===== config.mk =====
export PLATFORM = ihp-sg13g2
export DESIGN_NAME = img2col_rf_ctrl_flat
export DESIGN_NICKNAME = d
export VERILOG_FILES = /design/src/rtl/img2col_rf_ctrl_if.sv /design/src/rtl/img2col_rf_ctrl.sv /design/src/flat_wrapper.sv
export SDC_FILE = /design/constraint.sdc
export NUM_CORES = 1
export LEC_CHECK = 0
export BUFFER_PORTS_ARGS = -buffer_cell sg13g2_buf_4
export CORE_ASPECT_RATIO = 0.7
export CORE_MARGIN = 25
export CORE_UTILIZATION = 47
export DETAILED_ROUTE_END_ITERATION = 8
export GPL_ROUTABILITY_DRIVEN = 0
export PLACE_DENSITY_LB_ADDON = 0.12
export SYNTH_ARGS = -nofsm -noshare
export SYNTH_HDL_FRONTEND = slang
export SYNTH_SLANG_ARGS = --single-unit

===== constraint.sdc =====
create_clock -name clk -period 1.5 [get_ports clk]
set_clock_uncertainty 0.1 [all_clocks]
set_input_delay 0.3 -clock clk [delete_from_list [all_inputs] [get_ports clk]]
set_output_delay 0.3 -clock clk [all_outputs]
set_load 0.01 [all_outputs]

===== src/rtl/img2col_rf_ctrl_if.sv =====
// Pixel-stream, register-file and window handshake bundle for img2col_rf_ctrl.
// The controller takes the master side; the pixel source / MAC array take the slave side.
interface img2col_rf_ctrl_if #(
    parameter int data_width  = 16,
    parameter int address_num = 5,
    parameter int cnt_width   = 16
);
    logic                   flush;
    logic                   px_valid;
    logic                   px_ready;
    logic [data_width-1:0]  px_data1;
    logic [data_width-1:0]  px_data2;
    logic                   rf_wr_ctrl;
    logic                   rf_r_ctrl;
    logic [data_width-1:0]  rf_in1;
    logic [data_width-1:0]  rf_in2;
    logic [address_num-1:0] rf_adrs_in1;
    logic [address_num-1:0] rf_adrs_in2;
    logic                   win_valid;
    logic                   win_ready;
    logic [cnt_width-1:0]   win_count;
    logic                   busy;

    modport master (
        input  flush, px_valid, px_data1, px_data2, win_ready,
        output px_ready, rf_wr_ctrl, rf_r_ctrl, rf_in1, rf_in2,
               rf_adrs_in1, rf_adrs_in2, win_valid, win_count, busy
    );

    modport slave (
        output flush, px_valid, px_data1, px_data2, win_ready,
        input  px_ready, rf_wr_ctrl, rf_r_ctrl, rf_in1, rf_in2,
               rf_adrs_in1, rf_adrs_in2, win_valid, win_count, busy
    );
endinterface


===== src/rtl/img2col_rf_ctrl.sv =====
// Write/read sequencer for the two-write-port img2col register file: loads a window
// two pixels per beat, bulk-reads it, and hands it downstream while the next one loads.
module img2col_rf_ctrl #(
    parameter int data_width  = 16,
    parameter int reg_num     = 25,
    parameter int address_num = 5,
    parameter int cnt_width   = 16
) (
    input logic                clk,
    input logic                rst,
    img2col_rf_ctrl_if.master  bus
);
    localparam int unsigned            NB        = (reg_num + 1) / 2;
    localparam bit                     ODD       = (reg_num % 2) == 1;
    localparam logic [address_num-1:0] LAST_BEAT = address_num'(NB - 1);

    typedef enum logic [1:0] {
        ST_FILL,
        ST_WAIT,
        ST_CAPTURE
    } state_e;

    state_e                 state_q, state_d;
    logic [address_num-1:0] beat_q, beat_d;
    logic                   win_valid_q, win_valid_d;
    logic [cnt_width-1:0]   win_count_q, win_count_d;
    logic                   busy_q, busy_d;

    logic                   px_ready;
    logic                   wr_ctrl;
    logic                   r_ctrl;
    logic [data_width-1:0]  in1, in2;
    logic [address_num-1:0] adrs1, adrs2;
    logic                   slot_free;
    logic                   last_beat;

    always_comb begin
        state_d     = state_q;
        beat_d      = beat_q;
        win_valid_d = win_valid_q;
        win_count_d = win_count_q;
        px_ready    = 1'b0;
        wr_ctrl     = 1'b0;
        r_ctrl      = 1'b0;
        in1         = '0;
        in2         = '0;
        adrs1       = '0;
        adrs2       = '0;
        slot_free   = !win_valid_q || bus.win_ready;
        last_beat   = (beat_q == LAST_BEAT);

        if (bus.win_ready) win_valid_d = 1'b0;

        if (!rst) begin
            unique case (state_q)
                ST_FILL: begin
                    px_ready = !bus.flush;
                    if (bus.flush) begin
                        beat_d = '0;
                    end else if (bus.px_valid) begin
                        wr_ctrl = 1'b1;
                        adrs1   = address_num'({beat_q, 1'b0});
                        adrs2   = address_num'({beat_q, 1'b1});
                        in1     = bus.px_data1;
                        in2     = bus.px_data2;
                        // Odd window: last beat writes px_data1 twice so no address past reg_num-1 is issued.
                        if (ODD && last_beat) begin
                            adrs2 = adrs1;
                            in2   = bus.px_data1;
                        end
                        if (last_beat) begin
                            beat_d  = '0;
                            state_d = slot_free ? ST_CAPTURE : ST_WAIT;
                        end else begin
                            beat_d = beat_q + address_num'(1);
                        end
                    end
                end
                ST_WAIT: begin
                    if (bus.flush) begin
                        beat_d  = '0;
                        state_d = ST_FILL;
                    end else if (slot_free) begin
                        state_d = ST_CAPTURE;
                    end
                end
                ST_CAPTURE: begin
                    r_ctrl      = 1'b1;
                    win_valid_d = 1'b1;
                    win_count_d = win_count_q + cnt_width'(1);
                    state_d     = ST_FILL;
                end
                default: state_d = ST_FILL;
            endcase
        end

        busy_d = (state_d != ST_FILL) || (beat_d != '0);
    end

    always_ff @(posedge clk) begin
        if (rst) begin
            state_q     <= ST_FILL;
            beat_q      <= '0;
            win_valid_q <= 1'b0;
            win_count_q <= '0;
            busy_q      <= 1'b0;
        end else begin
            state_q     <= state_d;
            beat_q      <= beat_d;
            win_valid_q <= win_valid_d;
            win_count_q <= win_count_d;
            busy_q      <= busy_d;
        end
    end

    assign bus.px_ready    = px_ready;
    assign bus.rf_wr_ctrl  = wr_ctrl;
    assign bus.rf_r_ctrl   = r_ctrl;
    assign bus.rf_in1      = in1;
    assign bus.rf_in2      = in2;
    assign bus.rf_adrs_in1 = adrs1;
    assign bus.rf_adrs_in2 = adrs2;
    assign bus.win_valid   = win_valid_q;
    assign bus.win_count   = win_count_q;
    assign bus.busy        = busy_q;
endmodule


===== src/flat_wrapper.sv =====
// flat-port wrapper written by rule: the top's interface ports become plain ports
module img2col_rf_ctrl_flat 
#(
    parameter int data_width  = 16,
    parameter int reg_num     = 25,
    parameter int address_num = 5,
    parameter int cnt_width   = 16
)
  (clk, rst, bus_flush, bus_px_valid, bus_px_data1, bus_px_data2, bus_win_ready, bus_px_ready, bus_rf_wr_ctrl, bus_rf_r_ctrl, bus_rf_in1, bus_rf_in2, bus_rf_adrs_in1, bus_rf_adrs_in2, bus_win_valid, bus_win_count, bus_busy);
  img2col_rf_ctrl_if #(.data_width(data_width), .address_num(address_num), .cnt_width(cnt_width)) bus_i ();
  input logic clk;
  input logic rst;
  input wire logic [$bits(bus_i.flush)-1:0] bus_flush;
  input wire logic [$bits(bus_i.px_valid)-1:0] bus_px_valid;
  input wire logic [$bits(bus_i.px_data1)-1:0] bus_px_data1;
  input wire logic [$bits(bus_i.px_data2)-1:0] bus_px_data2;
  input wire logic [$bits(bus_i.win_ready)-1:0] bus_win_ready;
  output wire logic [$bits(bus_i.px_ready)-1:0] bus_px_ready;
  output wire logic [$bits(bus_i.rf_wr_ctrl)-1:0] bus_rf_wr_ctrl;
  output wire logic [$bits(bus_i.rf_r_ctrl)-1:0] bus_rf_r_ctrl;
  output wire logic [$bits(bus_i.rf_in1)-1:0] bus_rf_in1;
  output wire logic [$bits(bus_i.rf_in2)-1:0] bus_rf_in2;
  output wire logic [$bits(bus_i.rf_adrs_in1)-1:0] bus_rf_adrs_in1;
  output wire logic [$bits(bus_i.rf_adrs_in2)-1:0] bus_rf_adrs_in2;
  output wire logic [$bits(bus_i.win_valid)-1:0] bus_win_valid;
  output wire logic [$bits(bus_i.win_count)-1:0] bus_win_count;
  output wire logic [$bits(bus_i.busy)-1:0] bus_busy;
  assign bus_i.flush = bus_flush;
  assign bus_i.px_valid = bus_px_valid;
  assign bus_i.px_data1 = bus_px_data1;
  assign bus_i.px_data2 = bus_px_data2;
  assign bus_i.win_ready = bus_win_ready;
  assign bus_px_ready = bus_i.px_ready;
  assign bus_rf_wr_ctrl = bus_i.rf_wr_ctrl;
  assign bus_rf_r_ctrl = bus_i.rf_r_ctrl;
  assign bus_rf_in1 = bus_i.rf_in1;
  assign bus_rf_in2 = bus_i.rf_in2;
  assign bus_rf_adrs_in1 = bus_i.rf_adrs_in1;
  assign bus_rf_adrs_in2 = bus_i.rf_adrs_in2;
  assign bus_win_valid = bus_i.win_valid;
  assign bus_win_count = bus_i.win_count;
  assign bus_busy = bus_i.busy;
  img2col_rf_ctrl #(.data_width(data_width), .reg_num(reg_num), .address_num(address_num), .cnt_width(cnt_width)) u_core (.clk(clk), .rst(rst), .bus(bus_i));
endmodule

* Yosys cells after proc, flatten, opt, wreduce, memory -nomap -nowiden
Cells that the tools add are included.
** Storage, ports and cells
- Flip-flop bits (word level) :: 25
- Input port bits :: 37
- Output and inout bits :: 63
- Logic and storage cells :: 60
** Cells by class
- $add $sub $neg :: 2
- Equal/unequal tests :: 3
- Muxes and demuxes :: 42
- Reduce and logical (&&, ||, !) cells :: 8
** Operator list (number)
- 16-bit two-way mux :: 9
- 5-bit two-way mux :: 13
- 16-bit by 1-bit adder with 16-bit output (second input constant) :: 1
- 2-bit two-way mux :: 7
- 1-bit two-way mux :: 11
- 5-bit one-hot mux with 2 select lines :: 1
- 5-bit by 1-bit adder with 5-bit output (second input constant) :: 1
- 5-bit by 4-bit == test with 1-bit output (second input constant) :: 1
- 5-bit nonzero test :: 1
- 2-bit one-hot mux with 2 select lines :: 1
- 2-bit nonzero test :: 2
- 2-bit by 1-bit == test with 1-bit output (second input constant) :: 1
- 2-bit == test (second input constant) :: 1
- 1-bit zero test :: 2
- 2-bit zero test :: 1
- 1-bit logical OR :: 2

* Logic depth before layout (Yosys ltp)
Gate-level depths: netlist of the first run.
- Depth in word-level cells :: 10
- Gate-level depth with buffers :: 7
- Gate-level depth less buffers :: 5

* Worst setup path after synthesis of the first run
OpenSTA, ideal clock, no wires.
- Path type :: input -> output
- Start point :: in rst
- End point :: out bus_rf_adrs_in2[1]
- Data arrival time :: 1.114 ns
- Data required time :: 1.100 ns
- Slack :: -0.014 ns
- Stages :: 7
- Path buffers :: 4
- Cell sequence :: buf_2 or3_1 or2_1 buf_1 buf_1 nor2_1 buf_1
** Between the ends
- Longest elaborated chain between the ends :: 1
** Ends and longest elaborated chain
- start: declaration :: line flat_wrapper.sv:12 : input logic rst;
- 5-bit two-way mux :: line img2col_rf_ctrl.sv:54 : if (!rst) begin
- end: declaration :: line flat_wrapper.sv:24 : output wire logic [$bits(bus_i.rf_adrs_in2)-1:0] bus_rf_adrs_in2;
Every way passes these cells.

* Final worst setup path of the first run
- Start point :: reg u_core.state_q[1]
- End point :: out bus_rf_in2[3]
** Between the ends
- Longest elaborated chain between the ends :: 3
** Ends and longest elaborated chain
- start: declaration :: line img2col_rf_ctrl.sv:23 : state_e state_q, state_d;
- start signal: assignment :: line img2col_rf_ctrl.sv:108 : state_q <= state_d;
- 2-bit zero test :: line img2col_rf_ctrl.sv:55 : unique case (state_q)
- 16-bit two-way mux :: line img2col_rf_ctrl.sv:55
- 16-bit two-way mux :: line img2col_rf_ctrl.sv:54
- end: declaration :: line flat_wrapper.sv:22 : output wire logic [$bits(bus_i.rf_in2)-1:0] bus_rf_in2;
Every way passes these cells.

==> results of run 1 <==
[power breakdown]
part	internal (mW)	total, mW	switching [mW]
Sequential	0.903	0.904	0.00105
Clock	0.129	0.278	0.148
Combinational	0.103	0.187	0.0836
Total	1.14	1.37	0.233
[layer usage]
metal   GRT usage  up-vias  share of wire
Metal4    0.00372        0          0.064
Metal3     0.0968       93           0.36
Metal5          0        -              0
Metal1          -     1024              -
Metal2      0.190      898           0.58
[tightest hold or removal path: stages]
cell and delay (ns):
buf_4 0.06, nand2b_1 0.08, nor2_1 0.04
[sequential cells by signal, summed over array words and instances (netlist names)]
name / count
u_core.beat_q: 5
u_core.bus.busy: 1
u_core.bus.win_valid: 1
u_core.bus.win_count: 16
u_core.state_q: 2
[how the worst max path moves through the flow]
stage	slack, ns	end	cells past startpoint	startpoint
CTS	-0.03	bus_rf_adrs_in1[4]	6	u_core.state_q[0]$_SDFF_PP0_
floorplan	-0.01	bus_rf_adrs_in2[1]	7	rst
finish	-0.02	bus_rf_in2[3]	6	u_core.state_q[1]$_SDFF_PP0_
detailed placement	0.01	bus_rf_in2[3]	7	rst
global route	-0.10	bus_rf_in2[3]	6	u_core.beat_q[1]$_SDFF_PP0_
global placement	0.06	bus_rf_in2[0]	7	rst
[placed cells by master, fill, tap and decap left out, types with 2 or more instances in the layout]
cell,netlist,layout
a21o_1,2,2
a21oi_1,22,6
a21oi_2,0,16
a221oi_1,2,2
a22oi_1,2,2
and2_1,17,16
and3_1,4,4
buf_1,11,20
buf_2,4,4
buf_4,1,96
buf_8,0,16
dfrbpq_1,25,19
dfrbpq_2,0,6
inv_1,12,15
nand2_1,38,19
nand2_2,0,19
nand2b_1,5,4
nand3_1,3,3
nand3b_1,2,2
nand4_1,2,2
nor2_1,32,29
nor2_2,0,3
nor3_1,7,6
o21ai_1,6,6
or2_1,3,2
or3_1,3,3
tiehi,1,25
xnor2_1,13,13
xor2_1,3,3
[repair_timing]
item | CTS | global route
pin swaps | 1 | 10
setup buffers | 1 | 11
endpoints found under the setup margin | 37 | 41
resized for setup | 22 | 53
[through the flow]
stage          instances   util  setup TNS [ns]  setup slack, ns  cell area [um2]
6_report             375  0.857         -0.0649          -0.0211             5260
5_1_grt              375  0.857           -1.31           -0.105             5260
4_1_cts              364  0.802         -0.0785          -0.0258             4920
3_5_place_dp         355  0.767               0           0.0127             4710
3_3_place_gp         355  0.767               0           0.0573             4710
2_1_floorplan        252      -         -0.0418          -0.0139             3220
[logic make-up after synthesis]
| family | synth area share |
|---|---|
| XOR/XNOR | 0.0762 |
| AND/OR/NAND/NOR | 0.342 |
| other | 0.00476 |
| AO/OA/AOI/OAI | 0.108 |
| buffers and inverters | 0.0667 |
| flip-flops | 0.402 |
[layout make-up]
cell class	count	share of cell area
timing repair buffer	131	0.357
multi-input combinational	172	0.340
sequential	25	0.235
tie	26	0.0359
inverter	13	0.0145
clock buffer	5	0.0138
clock inverter	3	0.00310
[synthesized netlist by cell type (all sizes together), types with 3 or more instances]
master	number	area share
nor2	32	0.076
or2	3	0.0089
inv	13	0.024
nor3	7	0.021
and3	4	0.017
xnor2	13	0.062
and2	17	0.051
buf	16	0.043
nand3	3	0.0089
nand2b	5	0.015
dfrbpq	25	0.40
or3	3	0.013
xor2	3	0.014
o21ai	6	0.018
a21oi	22	0.066
nand2	38	0.091
==> results.yml, run 1 <==
status:
  outcome: "finished, violations left"
  violations: "negative setup slack"
critical_path:
  start_kind: "register"
  crit_top_cell: "buf_8"
  r2r_slack_ns: 0.08
  end_kind: "primary output"
  slowest_stage: "dfrbpq_2"
  cp_data_arrival_time_ns: 1.12
  path_class: "reg -> out"
  reg2reg_to: "u_core.bus.busy$_SDFF_PP0_"
  crit_required_ns: 1.10
  path_buf_inv: 3
  r2r-start: "u_core.beat_q[0]$_SDFF_PP0_"
  critPathTopFamily: "simple AND/OR/NAND/NOR gates"
  cp_max_fo: 7
  crit_chain: "or3_1, or2_2, buf_8, buf_4, a21oi_2, buf_8"
  cpPeakStageDelay_ns: 0.20
  ff2ff_path_depth: 6
min_path:
  hold_path_end: "u_core.state_q[0]$_SDFF_PP0_"
  whs_path_depth: 3
  hp-start: "bus_win_ready"
  hold_class: "in -> reg"
drt:
  routed_wl_mm: 10.1
  drt_pass1_iterations: 4
  wl_per_cell_um: 26.8
  wl_metal4_um: 647
  drt_iter0_markers: 105
  post_drt_via_cell_ratio: 5.37
  num_vias: 2015
  metal3_length_mm: 3.60
  wl_metal2_mm: 5.80
  drtAntennaViolNets: 0
  drc_errors: 0
floorplan:
  start_util: 0.496
  die_h_um: 117
  die_area_um2: 17200
  tapCellCount: 0
  rows: 17
  die_x_um: 146
  ioPinCount: 100
  core-area_um2: 6140
logic_synthesis:
  netlist_area_um2: 3050
  avgSynthCellArea_um2: 13.4
  ys.warnings.count: 1
  ys.flop_type: "dfrbpq_1"
  synth-seq-cells: 25
  synth.distinct_cells: 31
  ys_seq_area_frac: 0.402
  netlist_instances: 228
pwr:
  p_leak_nw: 111
  peakVddDrop_mv: 4.14
  power_mw: 1.37
  power_density_nw_per_um2: 260
grt:
  grt_pass1_vias: 1873
  grt_overflow: 0
  groute.usage.overall: 0.0698
  grt_pass1_wl_mm: 13.4
  antenna_found_initial: 0
  grt_start_max_net_pins: 9
sta:
  whs_ns: 0.223
  period_minus_slack_ns: 1.52
  period_share: 1.01
  drv_fanout: 0
  worst_pin_slew_ns: 0.225
  fmax_mhz: 657
  setup_viol: 8
  rsz0062_at_grt: "true"
  hold_viol: 0
  slew_violations: 0
  fin_ws_ns: -0.0211
  relSlewSlack: 0.910
clock_network:
  numCtsBuffers: 5
  cts.sinks: 25
  clockBufferDepth: 2
  cts-htree-levels: 2
  cts-root-buf: "buf_4"
  insertion_delay_ns: 0.19
  cts_tree: "done"
  ctsHoldBuffers: 0
  clkSlewWorstSetupHoldPaths_ns: 0.05
layout:
  layout-drive-gt1-share: 0.445
  antenna_cells: 0
  finalNetCount: 411
  regArea_um2: 1240
  multi_input_area_um2: 1790
  fill_cells: 225
  areaGrowthSynthToFinish_pct: 72.7
place:
  hpwlAfterDp_mm: 7.64
  portBuffers: 98
run:
  timing.max_cap.violations: 0
Note: power is estimated with default switching activity, not from simulation.
==> run 2, diff against run 1 <==
Settings changed: SETUP_SLACK_MARGIN set to 0.4.
Clock period 1.5 ns to 1.4 ns, I/O delays scaled along.
==> run 2 against run 1 <==
- hold slack worse by 0.016 ns
- total power is 12% higher
- final area is 12% higher
- the run still ends with negative setup slack unresolved
- sequential share of layout area is 2.3 points lower
- via count is 27% higher
- global-route usage is 2.5 points higher
- worst setup slack worse by 0.13 ns
- count of clock-buffer cells in the layout stayed put
- clock power is 16% higher
- critical path type unchanged
==> results.yml, run 2 (synthesized netlist as in run 1, its figures left out) <==
critical_path:
  path_class: "reg -> out"
  end_kind: "primary output"
  cp_data_arrival_time_ns: 1.17
  start_kind: "register"
  r2r_slack_ns: -0.08
  cp_max_fo: 8
  crit_required_ns: 1.02
drt:
  post_drt_via_cell_ratio: 6.28
  wl_metal4_mm: 2.10
  drtAntennaViolNets: 0
  wl_metal2_mm: 7.11
  num_vias: 2562
  drt_iter0_markers: 316
  routed_wl_mm: 14.3
  wl_per_cell_um: 35.2
  drc_errors: 0
  routed.top_layer: "Metal5"
  metal3_length_mm: 5.04
  drt_pass1_iterations: 5
floorplan:
  die_h_um: 117
  core-area_um2: 6140
  die_area_um2: 17200
  ioPinCount: 100
  start_util: 0.496
  rows: 17
  tapCellCount: 0
  die_x_um: 146
place:
  dpl_cell_area_um2: 4850
  portBuffers: 98
  hpwlAfterDp_mm: 7.62
clock_network:
  ctsHoldBuffers: 0
  cts_tree: "done"
  clockBufferDepth: 2
  insertion_delay_ns: 0.21
  cts-htree-levels: 2
  clkSlewWorstSetupHoldPaths_ns: 0.06
  cts.sinks: 25
  cts-root-buf: "buf_4"
  numCtsBuffers: 5
min_path:
  hold_class: "in -> reg"
sta:
  period_share: 1.11
  setup_viol: 51
  rsz0062_at_grt: "true"
  period_minus_slack_ns: 1.55
  hold_viol: 0
  finalSetupTns_ns: -4.52
  worst_pin_slew_ns: 0.224
  drv_fanout: 0
  fmax_mhz: 644
  slew_violations: 0
  relSlewSlack: 0.910
  fin_ws_ns: -0.153
status:
  outcome: "finished, violations left"
  violations: "negative setup slack"
grt:
  grt_pass1_vias: 2291
  grt_overflow: 0
  antenna_found_initial: 0
  groute.usage.overall: 0.0948
  grt_pass1_wl_mm: 17.8
  grt_start_max_net_pins: 9
layout:
  final_cell_mix: "buf_4 (86), buf_8 (36), buf_1 (31)"
  largest_reg_flops: 16
  utilization: 0.957
  fin_area_um2: 5880
  antenna_cells: 0
  finalNetCount: 444
  layout-drive-gt1-share: 0.505
  final_common_cell: "buf_4"
  areaGrowthSynthToFinish_pct: 92.9
run:
  timing.max_cap.violations: 0
pwr:
  peakVddDrop_mv: 3.50
  p_leak_nw: 103
  power_density_nw_per_um2: 261
  power_mw: 1.54
run 2: cell count changes in the layout (fill, tap and decap cells not counted), sizes merged:
cell | previous run | this run
buf | 136 | 169
run 2: metrics by stage:
step,setup WS (ns),hold WS (ns),instances
3_5_place_dp,-0.0154,0.212,359
3_3_place_gp,0.00543,0.205,359
5_1_grt,-0.199,0.218,408
4_1_cts,-0.0311,0.201,391
2_1_floorplan,0.0851,0.207,252
6_report,-0.153,0.207,408
run 2: final timing paths:
| kind | startpoint | endpoint | depth (start not counted) |
|---|---|---|---|
| setup / recovery | u_core.beat_q[4]$_SDFF_PP0_ | bus_rf_in2[0] | 6 |
| hold / removal | bus_win_ready | u_core.state_q[0]$_SDFF_PP0_ | 3 |
| setup reg to reg | u_core.state_q[1]$_SDFF_PP0_ | u_core.bus.win_count[10]$_SDFFE_PP0P_ | 9 |
| hold reg to reg | u_core.bus.win_valid$_SDFFE_PP0P_ | u_core.state_q[0]$_SDFF_PP0_ | 2 |
run 2: area by class of cell:
cell class	count	area [um2]
Timing Repair Buffer	164	2430
Multi-Input combinational cell	172	1850
Sequential cell	25	1240
Fill cell	96	261
Tie cell	26	189
Inverter	13	76.2
Clock buffer	5	72.6
Clock inverter	3	16.3
run 2: per-layer routing:
layer / vias to the layer above / global-route usage
Metal5: - / 0
Metal1: 1089 / -
Metal4: 16 / 0.00425
Metal2: 1196 / 0.270
Metal3: 261 / 0.123
run 2: worst max-delay path: stages, from the launching register on:
cell and delay (ns):
dfrbpq_2 0.21, nor3_2 0.13, nor2b_2 0.23, buf_8 0.14, nand2_2 0.06, a21oi_2 0.10
buf_8 0.09
run 2: timing repair:
item	CTS	global route
setup buffers	24	17
resized for setup	70	36
endpoints found under the setup margin	64	67
pin swaps	23	31
hold endpoints to repair	0	0
run 2: power by group:
part | total (mW) | switching (mW) | internal (mW)
Sequential | 0.968 | 0.00139 | 0.966
Combinational | 0.245 | 0.111 | 0.134
Clock | 0.323 | 0.184 | 0.139
Total | 1.54 | 0.297 | 1.24
